[src/rtl/cu_pkg.sv]
// cu_pkg: fixed OpCode/Funct encodings, ALU operation codes and the decoded control bundle.
package cu_pkg;
  typedef enum logic [3:0] {
    ALU_ADD = 4'h0,
    ALU_SUB = 4'h1,
    ALU_AND = 4'h2,
    ALU_OR  = 4'h3,
    ALU_XOR = 4'h4,
    ALU_NOR = 4'h5,
    ALU_SLT = 4'h6,
    ALU_SLL = 4'h7,
    ALU_SRL = 4'h8
  } aluOp_t;
  localparam logic [5:0] OP_RTYPE = 6'h00;
  localparam logic [5:0] OP_J     = 6'h02;
  localparam logic [5:0] OP_JAL   = 6'h03;
  localparam logic [5:0] OP_BEQ   = 6'h04;
  localparam logic [5:0] OP_BNE   = 6'h05;
  localparam logic [5:0] OP_ADDI  = 6'h08;
  localparam logic [5:0] OP_SLTI  = 6'h0A;
  localparam logic [5:0] OP_ANDI  = 6'h0C;
  localparam logic [5:0] OP_ORI   = 6'h0D;
  localparam logic [5:0] OP_XORI  = 6'h0E;
  localparam logic [5:0] OP_LW    = 6'h23;
  localparam logic [5:0] OP_SW    = 6'h2B;
  localparam logic [5:0] FN_SLL   = 6'h00;
  localparam logic [5:0] FN_SRL   = 6'h02;
  localparam logic [5:0] FN_JR    = 6'h08;
  localparam logic [5:0] FN_ADD   = 6'h20;
  localparam logic [5:0] FN_SUB   = 6'h22;
  localparam logic [5:0] FN_AND   = 6'h24;
  localparam logic [5:0] FN_OR    = 6'h25;
  localparam logic [5:0] FN_XOR   = 6'h26;
  localparam logic [5:0] FN_NOR   = 6'h27;
  localparam logic [5:0] FN_SLT   = 6'h2A;
  typedef struct packed {
    logic   regDst;
    logic   aluSrc1;
    logic   aluSrc2;
    aluOp_t aluOp;
    logic   memRdEn;
    logic   memWrEn;
    logic   memtoReg;
    logic   regWrEn;
    logic   branchEq;
    logic   branchNeq;
    logic   jump;
    logic   jumpReg;
    logic   invalidInst;
  } ctrl_t;
endpackage

[src/rtl/mips_control_unit_if.sv]
// mips_control_unit_if: instruction fields in, datapath control strobes out.
interface mips_control_unit_if;
  logic [5:0] OpCode;
  logic [5:0] Funct;
  logic       RegDst;
  logic       ALUSrc1;
  logic       ALUSrc2;
  logic [3:0] ALUOp;
  logic       MemRdEn;
  logic       MemWrEn;
  logic       MemtoReg;
  logic       RegWrEn;
  logic       BranchEq;
  logic       BranchNeq;
  logic       Jump;
  logic       JumpReg;
  logic       InvalidInst;
  logic       InvalidSticky;
  modport master (
    output OpCode, Funct,
    input  RegDst, ALUSrc1, ALUSrc2, ALUOp, MemRdEn, MemWrEn, MemtoReg, RegWrEn,
           BranchEq, BranchNeq, Jump, JumpReg, InvalidInst, InvalidSticky
  );
  modport slave (
    input  OpCode, Funct,
    output RegDst, ALUSrc1, ALUSrc2, ALUOp, MemRdEn, MemWrEn, MemtoReg, RegWrEn,
           BranchEq, BranchNeq, Jump, JumpReg, InvalidInst, InvalidSticky
  );
endinterface

[src/rtl/cu_funct_decoder.sv]
// cu_funct_decoder: R-type Funct to ALU op / shamt select / jr; CU_EXT_RTYPE_EN adds xor, nor, srl.
module cu_funct_decoder
  import cu_pkg::*;
(
  input  logic [5:0] funct,
  output aluOp_t     aluOp,
  output logic       rtypeValid,
  output logic       jumpReg,
  output logic       aluSrc1
);
  always_comb begin
    aluOp = ALU_ADD;
    rtypeValid = 1'b1;
    jumpReg = 1'b0;
    aluSrc1 = 1'b0;
    case (funct)
      FN_ADD: aluOp = ALU_ADD;
      FN_SUB: aluOp = ALU_SUB;
      FN_AND: aluOp = ALU_AND;
      FN_OR:  aluOp = ALU_OR;
      FN_SLT: aluOp = ALU_SLT;
      FN_SLL: begin aluOp = ALU_SLL; aluSrc1 = 1'b1; end
      FN_JR:  jumpReg = 1'b1;
`ifdef CU_EXT_RTYPE_EN
      FN_XOR: aluOp = ALU_XOR;
      FN_NOR: aluOp = ALU_NOR;
      FN_SRL: begin aluOp = ALU_SRL; aluSrc1 = 1'b1; end
`endif
      default: rtypeValid = 1'b0;
    endcase
  end
endmodule

[src/rtl/mips_control_unit.sv]
// mips_control_unit: single-cycle MIPS main decoder, reset-gated outputs and sticky illegal flag.
// Optional CU_EXT_RTYPE_EN enables the xor/nor/srl R-type functs in cu_funct_decoder.
module mips_control_unit
  import cu_pkg::*;
(
  input logic                clk,
  input logic                rst_n,
  mips_control_unit_if.slave cu
);
  aluOp_t fnAluOp;
  logic   fnValid, fnJumpReg, fnAluSrc1, invalidSticky;
  ctrl_t  dec, ctl;
  cu_funct_decoder uFunct (
    .funct(cu.Funct), .aluOp(fnAluOp), .rtypeValid(fnValid), .jumpReg(fnJumpReg), .aluSrc1(fnAluSrc1)
  );
  always_comb begin
    dec = '0;
    case (cu.OpCode)
      OP_RTYPE: begin
        dec.invalidInst = !fnValid;
        dec.regDst = fnValid && !fnJumpReg;
        dec.regWrEn = fnValid && !fnJumpReg;
        dec.aluOp = fnAluOp;
        dec.aluSrc1 = fnAluSrc1;
        dec.jumpReg = fnJumpReg;
      end
      OP_ADDI: {dec.aluSrc2, dec.regWrEn} = 2'b11;
      OP_ANDI: begin {dec.aluSrc2, dec.regWrEn} = 2'b11; dec.aluOp = ALU_AND; end
      OP_ORI:  begin {dec.aluSrc2, dec.regWrEn} = 2'b11; dec.aluOp = ALU_OR; end
      OP_XORI: begin {dec.aluSrc2, dec.regWrEn} = 2'b11; dec.aluOp = ALU_XOR; end
      OP_SLTI: begin {dec.aluSrc2, dec.regWrEn} = 2'b11; dec.aluOp = ALU_SLT; end
      OP_LW:   {dec.aluSrc2, dec.memRdEn, dec.memtoReg, dec.regWrEn} = 4'b1111;
      OP_SW:   {dec.aluSrc2, dec.memWrEn} = 2'b11;
      OP_BEQ:  begin dec.branchEq = 1'b1; dec.aluOp = ALU_SUB; end
      OP_BNE:  begin dec.branchNeq = 1'b1; dec.aluOp = ALU_SUB; end
      OP_J:    dec.jump = 1'b1;
      OP_JAL:  {dec.jump, dec.regWrEn} = 2'b11;
      default: dec.invalidInst = 1'b1;
    endcase
  end
  assign ctl = rst_n ? dec : '0;
  always_ff @(posedge clk) begin
    if (!rst_n) invalidSticky <= 1'b0;
    else if (ctl.invalidInst) invalidSticky <= 1'b1;
  end
  assign cu.RegDst = ctl.regDst;
  assign cu.ALUSrc1 = ctl.aluSrc1;
  assign cu.ALUSrc2 = ctl.aluSrc2;
  assign cu.ALUOp = ctl.aluOp;
  assign cu.MemRdEn = ctl.memRdEn;
  assign cu.MemWrEn = ctl.memWrEn;
  assign cu.MemtoReg = ctl.memtoReg;
  assign cu.RegWrEn = ctl.regWrEn;
  assign cu.BranchEq = ctl.branchEq;
  assign cu.BranchNeq = ctl.branchNeq;
  assign cu.Jump = ctl.jump;
  assign cu.JumpReg = ctl.jumpReg;
  assign cu.InvalidInst = ctl.invalidInst;
  assign cu.InvalidSticky = invalidSticky;
endmodule

[src/flat_wrapper.sv]
// flat-port wrapper written by rule: the top's interface ports become plain ports
module mips_control_unit_flat import cu_pkg::*;
  (clk, rst_n, cu_OpCode, cu_Funct, cu_RegDst, cu_ALUSrc1, cu_ALUSrc2, cu_ALUOp, cu_MemRdEn, cu_MemWrEn, cu_MemtoReg, cu_RegWrEn, cu_BranchEq, cu_BranchNeq, cu_Jump, cu_JumpReg, cu_InvalidInst, cu_InvalidSticky);
  mips_control_unit_if cu_i ();
  input logic clk;
  input logic rst_n;
  input wire logic [$bits(cu_i.OpCode)-1:0] cu_OpCode;
  input wire logic [$bits(cu_i.Funct)-1:0] cu_Funct;
  output wire logic [$bits(cu_i.RegDst)-1:0] cu_RegDst;
  output wire logic [$bits(cu_i.ALUSrc1)-1:0] cu_ALUSrc1;
  output wire logic [$bits(cu_i.ALUSrc2)-1:0] cu_ALUSrc2;
  output wire logic [$bits(cu_i.ALUOp)-1:0] cu_ALUOp;
  output wire logic [$bits(cu_i.MemRdEn)-1:0] cu_MemRdEn;
  output wire logic [$bits(cu_i.MemWrEn)-1:0] cu_MemWrEn;
  output wire logic [$bits(cu_i.MemtoReg)-1:0] cu_MemtoReg;
  output wire logic [$bits(cu_i.RegWrEn)-1:0] cu_RegWrEn;
  output wire logic [$bits(cu_i.BranchEq)-1:0] cu_BranchEq;
  output wire logic [$bits(cu_i.BranchNeq)-1:0] cu_BranchNeq;
  output wire logic [$bits(cu_i.Jump)-1:0] cu_Jump;
  output wire logic [$bits(cu_i.JumpReg)-1:0] cu_JumpReg;
  output wire logic [$bits(cu_i.InvalidInst)-1:0] cu_InvalidInst;
  output wire logic [$bits(cu_i.InvalidSticky)-1:0] cu_InvalidSticky;
  assign cu_i.OpCode = cu_OpCode;
  assign cu_i.Funct = cu_Funct;
  assign cu_RegDst = cu_i.RegDst;
  assign cu_ALUSrc1 = cu_i.ALUSrc1;
  assign cu_ALUSrc2 = cu_i.ALUSrc2;
  assign cu_ALUOp = cu_i.ALUOp;
  assign cu_MemRdEn = cu_i.MemRdEn;
  assign cu_MemWrEn = cu_i.MemWrEn;
  assign cu_MemtoReg = cu_i.MemtoReg;
  assign cu_RegWrEn = cu_i.RegWrEn;
  assign cu_BranchEq = cu_i.BranchEq;
  assign cu_BranchNeq = cu_i.BranchNeq;
  assign cu_Jump = cu_i.Jump;
  assign cu_JumpReg = cu_i.JumpReg;
  assign cu_InvalidInst = cu_i.InvalidInst;
  assign cu_InvalidSticky = cu_i.InvalidSticky;
  mips_control_unit u_core (.clk(clk), .rst_n(rst_n), .cu(cu_i));
endmodule
[config.mk]
export PLATFORM = ihp-sg13g2
export DESIGN_NAME = mips_control_unit_flat
export DESIGN_NICKNAME = d
export VERILOG_FILES = /design/src/rtl/cu_pkg.sv /design/src/rtl/mips_control_unit_if.sv /design/src/rtl/cu_funct_decoder.sv /design/src/rtl/mips_control_unit.sv /design/src/flat_wrapper.sv
export SDC_FILE = /design/constraint.sdc
export NUM_CORES = 1
export LEC_CHECK = 0
export ABC_AREA = 1
export BUFFER_PORTS_ARGS = -buffer_cell sg13g2_buf_2
export CAP_MARGIN = 5
export CORE_AREA = 22 22 85 88
export CTS_BUF_LIST = sg13g2_buf_4 sg13g2_buf_8 sg13g2_buf_16
export CTS_CLUSTER_SIZE = 5
export DETAILED_ROUTE_END_ITERATION = 16
export DIE_AREA = 0 0 107 110
export PLACE_DENSITY = 0.46
export SETUP_SLACK_MARGIN = 0.2
export SYNTH_ARGS = -nofsm -noshare
export SYNTH_HDL_FRONTEND = slang
export SYNTH_SLANG_ARGS = --single-unit
export TNS_END_PERCENT = 30
[constraint.sdc]
create_clock -name clk -period 1.4 [get_ports clk]
set_input_delay 0.07 -clock clk [delete_from_list [all_inputs] [get_ports clk]]
set_output_delay 0.07 -clock clk [all_outputs]
set_load 0.01 [all_outputs]
==> reports/qor.csv, run 1 <==
stage,metric,value,unit
placement,place_congestion,0.5266,
power_and_ir_drop,switchingPower,36.71,uW
detailed_routing,wl_metal3,1174,um
global_routing,antenna_found_initial,0,
sta,fin_crit_sh,66.83,%
detailed_routing,drt.antenna.violating_nets,0,
power_and_ir_drop,pwr-share-comb,59.9,%
sta,rsz0062_at_grt,no,
synthesis,synthCells,89,
synthesis,synth_cell_types,21,
synthesis,synth_warnings,1,
global_routing,grt_start_max_net_pins,8,
global_routing,grt_pass1_vias,634,
synthesis,seq_area_frac_synth,6.178,%
synthesis,synth_top_area_cell,nor2_1,
final_layout,drive_above_1_share,31.03,%
sta,setup_viol_count_final,0,
clocking,clk_pin_slew,0,ns
sta,tightest_slew,0.1488,ns
final_layout,antenna_cells,0,
detailed_routing,wire_per_inst,20.61,um
power_and_ir_drop,powerDensity,100.7,nW/um^2
sta,hold_viol,0,
detailed_routing,via_per_inst,5.250,
final_layout,largest_register_ffs,1,
sta,finalCriticalPeriod,0.9356,ns
critical_path,cp.required,1.33,ns
critical_path,endpoint_kind,output port,
critical_path,worstPathArrival,0.87,ns
die,core_area,4041,um^2
die,chipWidth,107,um
synthesis,synth_top_area_share,18.31,%
synthesis,ys_ff_latch,1,
placement,placedCellCount,116,
power_and_ir_drop,power_leader,combinational logic,
global_routing,grt_overflow,0,
sta,slew_violations,0,
clocking,cts_setup_buffers,0,
detailed_routing,wl_metal4,20,um
detailed_routing,drc_errors,0,
synthesis,synthTopCellsByArea,"nor2_1 (18%), nand3_1 (10%), inv_1 (7.6%)",
final_layout,fin_util,25.37,%
clocking,insertion_delay,0,ns
sta,fin_worst_skew,0,ns
synthesis,synth_common_cells,"nor2_1 (20), inv_1 (11), nand3_1 (9), nand2_1 (8)",
clocking,cts-resized-gates,0,
detailed_routing,wl_metal2,1196,um
critical_path,cp_max_fo,5,
final_layout,seq_area,48.99,um^2
final_layout,fillers,317,
power_and_ir_drop,seq_power_share,39.9,%
final_layout,finalNonFillerCells,116,
power_and_ir_drop,intPower,66.31,uW
power_and_ir_drop,comb_cell_power,61.8,uW
critical_path,start_kind,input port,
detailed_routing,dr.first_iter.drc_count,34,
final_layout,syn2layout_area_growth,29.29,%
die,tap_cells,0,
final_layout,nets,132,
sta,final.setup.tns,0,ns
outcome,status,completed,
power_and_ir_drop,p_leak,0.1871,uW
power_and_ir_drop,switching_share,35.57,%
die,fp.dieH,110,um
synthesis,ys.flop_type,dfrbpq_1,
run,max_cap_viol_count,0,
synthesis,synth_nets,103,
die,initial_utilization,19.62,%
clocking,ctsHoldBuffers,0,
synthesis,synthMostInstantiatedCell,nor2_1,
die,rows,17,
final_layout,multi_input_area,631.4,um^2
power_and_ir_drop,powerSeq,41.2,uW
power_and_ir_drop,finalPower,103.2,uW
die,io_pins,31,
global_routing,grt_pass1_wl,3736,um
power_and_ir_drop,ir_drop,0.2509,mV
detailed_routing,totalWireLength,2391,um
sta,drv_fanout,0,
placement,port_buffers,29,
detailed_routing,firstDrtPassIters,4,
global_routing,grt_usage,2.750,%
die,die_area,11770,um^2
critical_path,crit_type,input port to output port,
sta,max_freq,1069,MHz
detailed_routing,vias,609,
synthesis,syn_avg_cell_area,8.909,um^2
worst_hold_path,hold_path.class,input port to flop,
sta,max-slew-margin-rel,94.07,%
synthesis,synth_area,792.9,um^2
placement,hpwl,2187,um
## per-stage QoR
| step | hold WS [ns] | area, um^2 | setup slack [ns] |
|---|---|---|---|
| 6_report | 0.2766 | 1025 | 0.4644 |
| 5_1_grt | 0.2935 | 1025 | 0.3714 |
| 4_1_cts | 0.2820 | 1025 | 0.4603 |
| 3_5_place_dp | 0.2822 | 1025 | 0.4625 |
| 3_3_place_gp | 0.2778 | 1025 | 0.4796 |
| 2_1_floorplan | 0.1601 | 792.9 | 0.6558 |
## cell type report
| class | count | area share, % |
|---|---|---|
| inverter | 11 | 5.841 |
| sequential | 1 | 4.779 |
| tie | 2 | 1.416 |
| timing repair buffer | 30 | 26.37 |
| multi-input combinational | 72 | 61.59 |
## worst max-delay path, cell delays in order
cell and delay (ns):
buf_2 0.07, inv_1 0.07, nand2_1 0.11, nor2_2 0.14
nand2_1 0.09, nor3_2 0.12, nor2_1 0.05, nor2_1 0.06
buf_2 0.10
## worst paths after layout
| check | startpoint | to | slack (ns) | cells past startpoint |
|---|---|---|---|---|
| max reg2reg | u_core.cu.InvalidSticky$_SDFFE_PN0P_ | u_core.cu.InvalidSticky$_SDFFE_PN0P_ | 0.96 | 2 |
| min | rst_n | u_core.cu.InvalidSticky$_SDFFE_PN0P_ | 0.28 | 2 |
| min reg2reg | u_core.cu.InvalidSticky$_SDFFE_PN0P_ | u_core.cu.InvalidSticky$_SDFFE_PN0P_ | 0.33 | 2 |
| max | cu_OpCode[3] | cu_InvalidInst | 0.46 | 9 |
## cells in the final DEF, fill, tap and decap left out
cell	instances
and3_1	1
nor2_2	3
buf_2	29
or2_1	1
nand2_2	2
buf_1	1
dfrbpq_1	1
nor2b_1	4
nand2_1	8
nand3_1	9
nor3_2	2
tiehi	1
tielo	1
a21oi_1	6
nor4_1	1
and2_1	3
nand2b_1	3
inv_1	11
nor3_1	6
nor2_1	20
o21ai_1	3
## power by group through the flow
stage | logic [uW] | registers [uW] | clock network (uW)
after floorplan | 33.8 | 41.6 | 0
after global placement | 61.9 | 41.2 | 0
after detailed placement | 61.8 | 41.2 | 0
after CTS | 62.0 | 41.2 | 0
after global routing | 68.9 | 41.2 | 0
## kinds of logic (layout without fill, tap and decap cells)
kind of cell	count (synthesis)	count (layout)	share of synthesized area (%)
other	2	2	1.831
AO/OA/AOI/OAI	9	9	10.30
AND/OR/NAND/NOR	63	63	69.34
buffers and inverters	14	41	12.36
flip-flops	1	1	6.178
## routing by layer
metal   share of wire, %  track usage, %  vias up
Metal1                 -               -      335
Metal2                50           6.577      268
Metal3                49           4.618        6
Metal4              0.84               0        0
Metal5                 0               0        -
No activity file was read; power rests on OpenSTA's default activity.
==> run 2: changes to the inputs <==
- clock period: 1.4 -> 1 ns (I/O delays scaled with it)
==> reports/qor.csv, run 2 (same netlist as run 1, synthesis figures left out) <==
stage,metric,value,unit,change
outcome,status,completed,,unchanged
worst_hold_path,hold_path.class,input port to flop,,unchanged
global_routing,grt_pass1_vias,695,,was 634
clocking,ctsHoldBuffers,0,,unchanged
final_layout,largest_register_ffs,1,,unchanged
sta,fin_worst_skew,0,ns,unchanged
critical_path,cp_cell_sequence,buf_16 > nor2_2 > nand3_1 > nand2b_1 > nand2_2 > nor2_2 > nor3_1 > nor2b_1,,was buf_2 > inv_1 > nand2_1 > nor2_2 > nand2_1 > nor3_2 > nor2_1 > nor2_1 > buf_2
sta,max_freq,1180,MHz,
final_layout,finalNonFillerCells,128,,was 116
critical_path,cp_max_fo,4,,was 5
critical_path,endpoint_kind,flop,,was output port
detailed_routing,wl_metal3,1189,um,was 1174 um
sta,drv_fanout,0,,unchanged
final_layout,syn2layout_area_growth,58.58,%,was 29.29%
critical_path,cp_common_cell,nor2_2,,
power_and_ir_drop,power_leader,combinational logic,,unchanged
power_and_ir_drop,ir_drop,0.6035,mV,was 0.2509 mV
final_layout,layout_common_cells,"buf_2 (29), nor2_2 (13), buf_1 (11)",,"was buf_2 (29), nor2_1 (20), inv_1 (11)"
sta,whs,0.2545,ns,was 0.2766 ns
power_and_ir_drop,pwr-share-comb,66.8,%,was 59.9%
detailed_routing,via_per_inst,5.016,,was 5.250
critical_path,slowest_delay,0.16,ns,was 0.14 ns
final_layout,drive_above_1_share,44.53,%,was 31.03%
final_layout,nets,144,,was 132
power_and_ir_drop,powerDensity,138.3,nW/um^2,was 100.7 nW/um^2
sta,slew_violations,0,,unchanged
die,io_pins,31,,unchanged
global_routing,antenna_found_initial,0,,unchanged
sta,hold_viol,0,,unchanged
final_layout,final_area,1257,um^2,was 1025 um^2
sta,final.setup.tns,0,ns,unchanged
detailed_routing,vias,642,,was 609
detailed_routing,totalWireLength,2666,um,was 2391 um
final_layout,fin_util,31.12,%,was 25.37%
detailed_routing,wire_per_inst,20.83,um,was 20.61 um
worst_hold_path,min_path_cells,2,,unchanged
detailed_routing,wl_metal2,1402,um,was 1196 um
clocking,clk_pin_slew,0,ns,about the same
detailed_routing,drc_errors,0,,unchanged
detailed_routing,firstDrtPassIters,4,,unchanged
die,tap_cells,0,,unchanged
die,rows,17,,unchanged
placement,hpwl,2197,um,was 2187 um
global_routing,grt_overflow,0,,unchanged
sta,tightest_slew,0.1607,ns,was 0.1488 ns
run,max_cap_viol_count,0,,unchanged
sta,fin_crit_sh,84.72,%,
power_and_ir_drop,seq_power_share,33.1,%,was 39.9%
sta,max-slew-margin-rel,93.59,%,was 94.07%
sta,finalCriticalPeriod,0.8472,ns,
placement,placed_cell_area,1040,um^2,was 1025 um^2
detailed_routing,dr.first_iter.drc_count,41,,was 34
power_and_ir_drop,switching_share,34.56,%,was 35.57%
sta,rsz0062_at_grt,yes,,was no
power_and_ir_drop,intPower,113.6,uW,was 66.31 uW
final_layout,final_common_cell,buf_2,,unchanged
global_routing,grt_usage,3.046,%,was 2.750%
placement,place_congestion,0.5283,,was 0.5266
clocking,insertion_delay,0,ns,about the same
die,fp.dieH,110,um,unchanged
power_and_ir_drop,powerSeq,57.6,uW,was 41.2 uW
die,chipWidth,107,um,unchanged
power_and_ir_drop,comb_cell_power,116,uW,was 61.8 uW
critical_path,start_kind,input port,,unchanged
global_routing,grt_start_max_net_pins,8,,unchanged
critical_path,rrSetupSlack,0.57,ns,was 0.96 ns
power_and_ir_drop,p_leak,0.1772,uW,was 0.1871 uW
die,core_area,4041,um^2,unchanged
critical_path,worstPathArrival,0.73,ns,was 0.87 ns
power_and_ir_drop,switchingPower,60.08,uW,was 36.71 uW
critical_path,cp.required,0.88,ns,was 1.33 ns
critical_path,reg2regPathDepth,2,,unchanged
critical_path,crit_path_top_delay_cell,nand2b_1,,was nor2_2
final_layout,antenna_cells,0,,unchanged
placement,port_buffers,29,,unchanged
die,initial_utilization,19.62,%,unchanged
detailed_routing,drt.antenna.violating_nets,0,,unchanged
placement,placedCellCount,118,,was 116
critical_path,crit_type,input port to flop,,was input port to output port
sta,setup_viol_count_final,0,,unchanged
die,die_area,11770,um^2,unchanged
detailed_routing,wl_metal4,73,um,was 20 um
global_routing,grt_pass1_wl,4147,um,was 3736 um
run 2: cell types whose count changed in the layout (fill, tap and decap cells not counted), sizes merged:
cell,before,now
buf,30,42
run 2: timing repair:
action / CTS / global route
setup endpoints to repair: 6 / 11
gates resized for setup: 7 / 19
pin swaps: 7 / 10
setup buffers: 7 / 3
run 2: layout make-up:
class | instances | area (um^2)
repair buffers | 42 | 433.6
tie cells | 2 | 14.52
flip-flops and latches | 1 | 48.99
fillers | 300 | 2783
inverters | 11 | 68.95
multi-input cells | 72 | 691.3
run 2: routing by layer:
metal / global-route usage [%] / part of all wire [%] / up-vias
Metal4: 0 / 2.7 / 0
Metal5: 0 / 0 / -
Metal1: - / - / 359
Metal2: 7.925 / 53 / 269
Metal3: 4.618 / 45 / 14
run 2: worst paths after layout:
| check | from | endpoint |
|---|---|---|
| worst min-delay path | rst_n | u_core.cu.InvalidSticky$_SDFFE_PN0P_ |
| worst max-delay path | cu_OpCode[4] | u_core.cu.InvalidSticky$_SDFFE_PN0P_ |
| worst min register to register | u_core.cu.InvalidSticky$_SDFFE_PN0P_ | u_core.cu.InvalidSticky$_SDFFE_PN0P_ |
| worst max register to register | u_core.cu.InvalidSticky$_SDFFE_PN0P_ | u_core.cu.InvalidSticky$_SDFFE_PN0P_ |
run 2: power by group through the flow:
stage / clock [uW] / sequential [uW] / combinational [uW]
5_1_grt: 0 / 57.9 / 126
3_3_place_gp: 0 / 57.7 / 87.0
3_5_place_dp: 0 / 57.7 / 87.1
2_1_floorplan: 0 / 58.3 / 47.4
4_1_cts: 0 / 57.7 / 102
run 2: stage by stage:
step	worst slack, ns	total power (uW)
after CTS	0.1638	159.3
final	0.1528	173.8
after global routing	0.09304	184.0
after detailed placement	0.1100	144.8
after floorplan	0.2880	105.7
after global placement	0.1181	144.7
run 2: critical path: cells and delay by family:
family        cells  cell delay [ns]
simple gates      7             0.62
buf+inv           1             0.06
==> run 3: changes to the inputs <==
- clock period: 1 -> 0.8 ns (I/O delays scaled with it)
==> reports/qor.csv, run 3 (same netlist as run 1, synthesis figures left out) <==
stage,metric,value,unit,change
detailed_routing,totalWireLength,2812,um,was 2666 um
global_routing,antenna_found_initial,0,,unchanged
placement,place_congestion,0.5332,,was 0.5283
sta,setup_viol_count_final,3,,was 0
critical_path,worstPathArrival,0.76,ns,was 0.73 ns
final_layout,layout_common_cells,"buf_2 (33), nor2_2 (17), buf_1 (17)",,"was buf_2 (29), nor2_2 (13), buf_1 (11)"
final_layout,fin_util,34.85,%,was 31.12%
detailed_routing,dr.first_iter.drc_count,35,,was 41
die,io_pins,31,,unchanged
sta,rsz0062_at_grt,yes,,unchanged
die,chipWidth,107,um,unchanged
final_layout,syn2layout_area_growth,77.57,%,was 58.58%
power_and_ir_drop,intPower,158.3,uW,was 113.6 uW
final_layout,antenna_cells,0,,unchanged
sta,fin_worst_skew,0,ns,unchanged
sta,fin_ws,-0.004775,ns,was 0.1528 ns
sta,max-slew-margin-rel,93.23,%,was 93.59%
detailed_routing,firstDrtPassIters,4,,unchanged
power_and_ir_drop,powerDensity,169.2,nW/um^2,was 138.3 nW/um^2
critical_path,cp.required,0.76,ns,was 0.88 ns
final_layout,final_common_cell,buf_2,,unchanged
placement,dp_slack,-0.04825,ns,was 0.1100 ns
final_layout,drive_above_1_share,48.20,%,was 44.53%
die,tap_cells,0,,unchanged
die,rows,17,,unchanged
placement,port_buffers,29,,unchanged
power_and_ir_drop,ir_drop,0.7318,mV,was 0.6035 mV
critical_path,endpoint_kind,output port,,was flop
sta,tightest_slew,0.1698,ns,was 0.1607 ns
clocking,clk_pin_slew,0,ns,about the same
critical_path,cp_max_fo,4,,unchanged
detailed_routing,via_per_inst,4.914,,was 5.016
detailed_routing,wire_per_inst,20.23,um,was 20.83 um
clocking,insertion_delay,0,ns,about the same
power_and_ir_drop,seq_power_share,30.3,%,was 33.1%
detailed_routing,vias,683,,was 642
die,fp.dieH,110,um,unchanged
die,die_area,11770,um^2,unchanged
sta,max_freq,1243,MHz,
critical_path,crit_type,input port to output port,,was input port to flop
final_layout,largest_register_ffs,1,,unchanged
global_routing,grt_usage,3.208,%,was 3.046%
die,initial_utilization,19.62,%,unchanged
final_layout,finalNonFillerCells,139,,was 128
global_routing,grt_pass1_wl,4356,um,was 4147 um
worst_hold_path,hold_path.class,input port to flop,,unchanged
power_and_ir_drop,switching_share,33.48,%,was 34.56%
power_and_ir_drop,pwr-share-comb,69.7,%,was 66.8%
sta,hold_viol,0,,unchanged
power_and_ir_drop,switchingPower,79.78,uW,was 60.08 uW
critical_path,start_kind,input port,,unchanged
sta,fin_crit_sh,100.6,%,
sta,whs,0.2418,ns,was 0.2545 ns
run,max_cap_viol_count,0,,unchanged
detailed_routing,drc_errors,0,,unchanged
detailed_routing,drt.antenna.violating_nets,0,,unchanged
placement,placedCellCount,136,,was 118
outcome,violations,negative setup slack,,
global_routing,grt_overflow,0,,unchanged
global_routing,grt_pass1_vias,712,,was 695
die,core_area,4041,um^2,unchanged
sta,slew_violations,0,,unchanged
power_and_ir_drop,powerSeq,72.2,uW,was 57.6 uW
power_and_ir_drop,finalPower,238.3,uW,was 173.8 uW
power_and_ir_drop,comb_cell_power,166,uW,was 116 uW
final_layout,nets,155,,was 144
power_and_ir_drop,p_leak,0.1691,uW,was 0.1772 uW
sta,drv_fanout,0,,unchanged
outcome,status,finished with violations,,was completed
placement,hpwl,2342,um,was 2197 um
sta,finalCriticalPeriod,0.8048,ns,
global_routing,grt_start_max_net_pins,8,,unchanged
power_and_ir_drop,power_leader,combinational logic,,unchanged
[run 3: worst max-delay path, cell delays in order]
cell and delay, ns:
buf_16 0.06, nor2_2 0.09, nand2_2 0.07, nor2_2 0.12, nand2_2 0.07, nor3_2 0.12, nor2_1 0.06, nor2_1 0.06
buf_2 0.10
[run 3: worst paths after layout]
path	startpoint	slack, ns	end	cells after the start
worst max-delay path	cu_OpCode[4]	-0.005	cu_InvalidInst	9
worst min-delay path	rst_n	0.24	u_core.cu.InvalidSticky$_SDFFE_PN0P_	2
worst max register to register	u_core.cu.InvalidSticky$_SDFFE_PN0P_	0.36	u_core.cu.InvalidSticky$_SDFFE_PN0P_	2
worst min register to register	u_core.cu.InvalidSticky$_SDFFE_PN0P_	0.33	u_core.cu.InvalidSticky$_SDFFE_PN0P_	2
[run 3: layer usage]
metal,wire length [um],global-route usage [%],part of all wire [%],up-vias
Metal5,0,0,0,-
Metal4,54,0,1.9,0
Metal3,1256,4.936,45,10
Metal2,1501,8.252,53,290
Metal1,-,-,-,383
[run 3: area by class of cell]
class / count / area (um^2)
Fill cell: 302 / 2633
Multi-Input combinational cell: 72 / 723.9
Timing Repair Buffer: 53 / 558.8
Inverter: 11 / 61.69
Sequential cell: 1 / 48.99
Tie cell: 2 / 14.52
[run 3: repair_timing]
action,4_1_cts,5_1_grt
cloned,0,0
setup buffers,2,1
endpoints found under the setup margin,16,16
resized for setup,11,26
endpoints found under the hold margin,0,0
pin swaps,8,14
hold buffers,0,0
[run 3: power by group through the flow]
| stage | sequential [uW] | clock (uW) | combinational, uW |
|---|---|---|---|
| 3_3_place_gp | 72.2 | 0 | 120 |
| 4_1_cts | 72.2 | 0 | 138 |
| 3_5_place_dp | 72.2 | 0 | 121 |
| 2_1_floorplan | 72.9 | 0 | 59.2 |
| 5_1_grt | 72.5 | 0 | 181 |
[run 3: stage by stage]
stage          area (um^2)   TNS (ns)
3_5_place_dp          1170    -0.1179
6_report              1408  -0.007533
2_1_floorplan        792.9          0
5_1_grt               1408    -0.5075
3_3_place_gp          1170    -0.1245
4_1_cts               1265   -0.05141
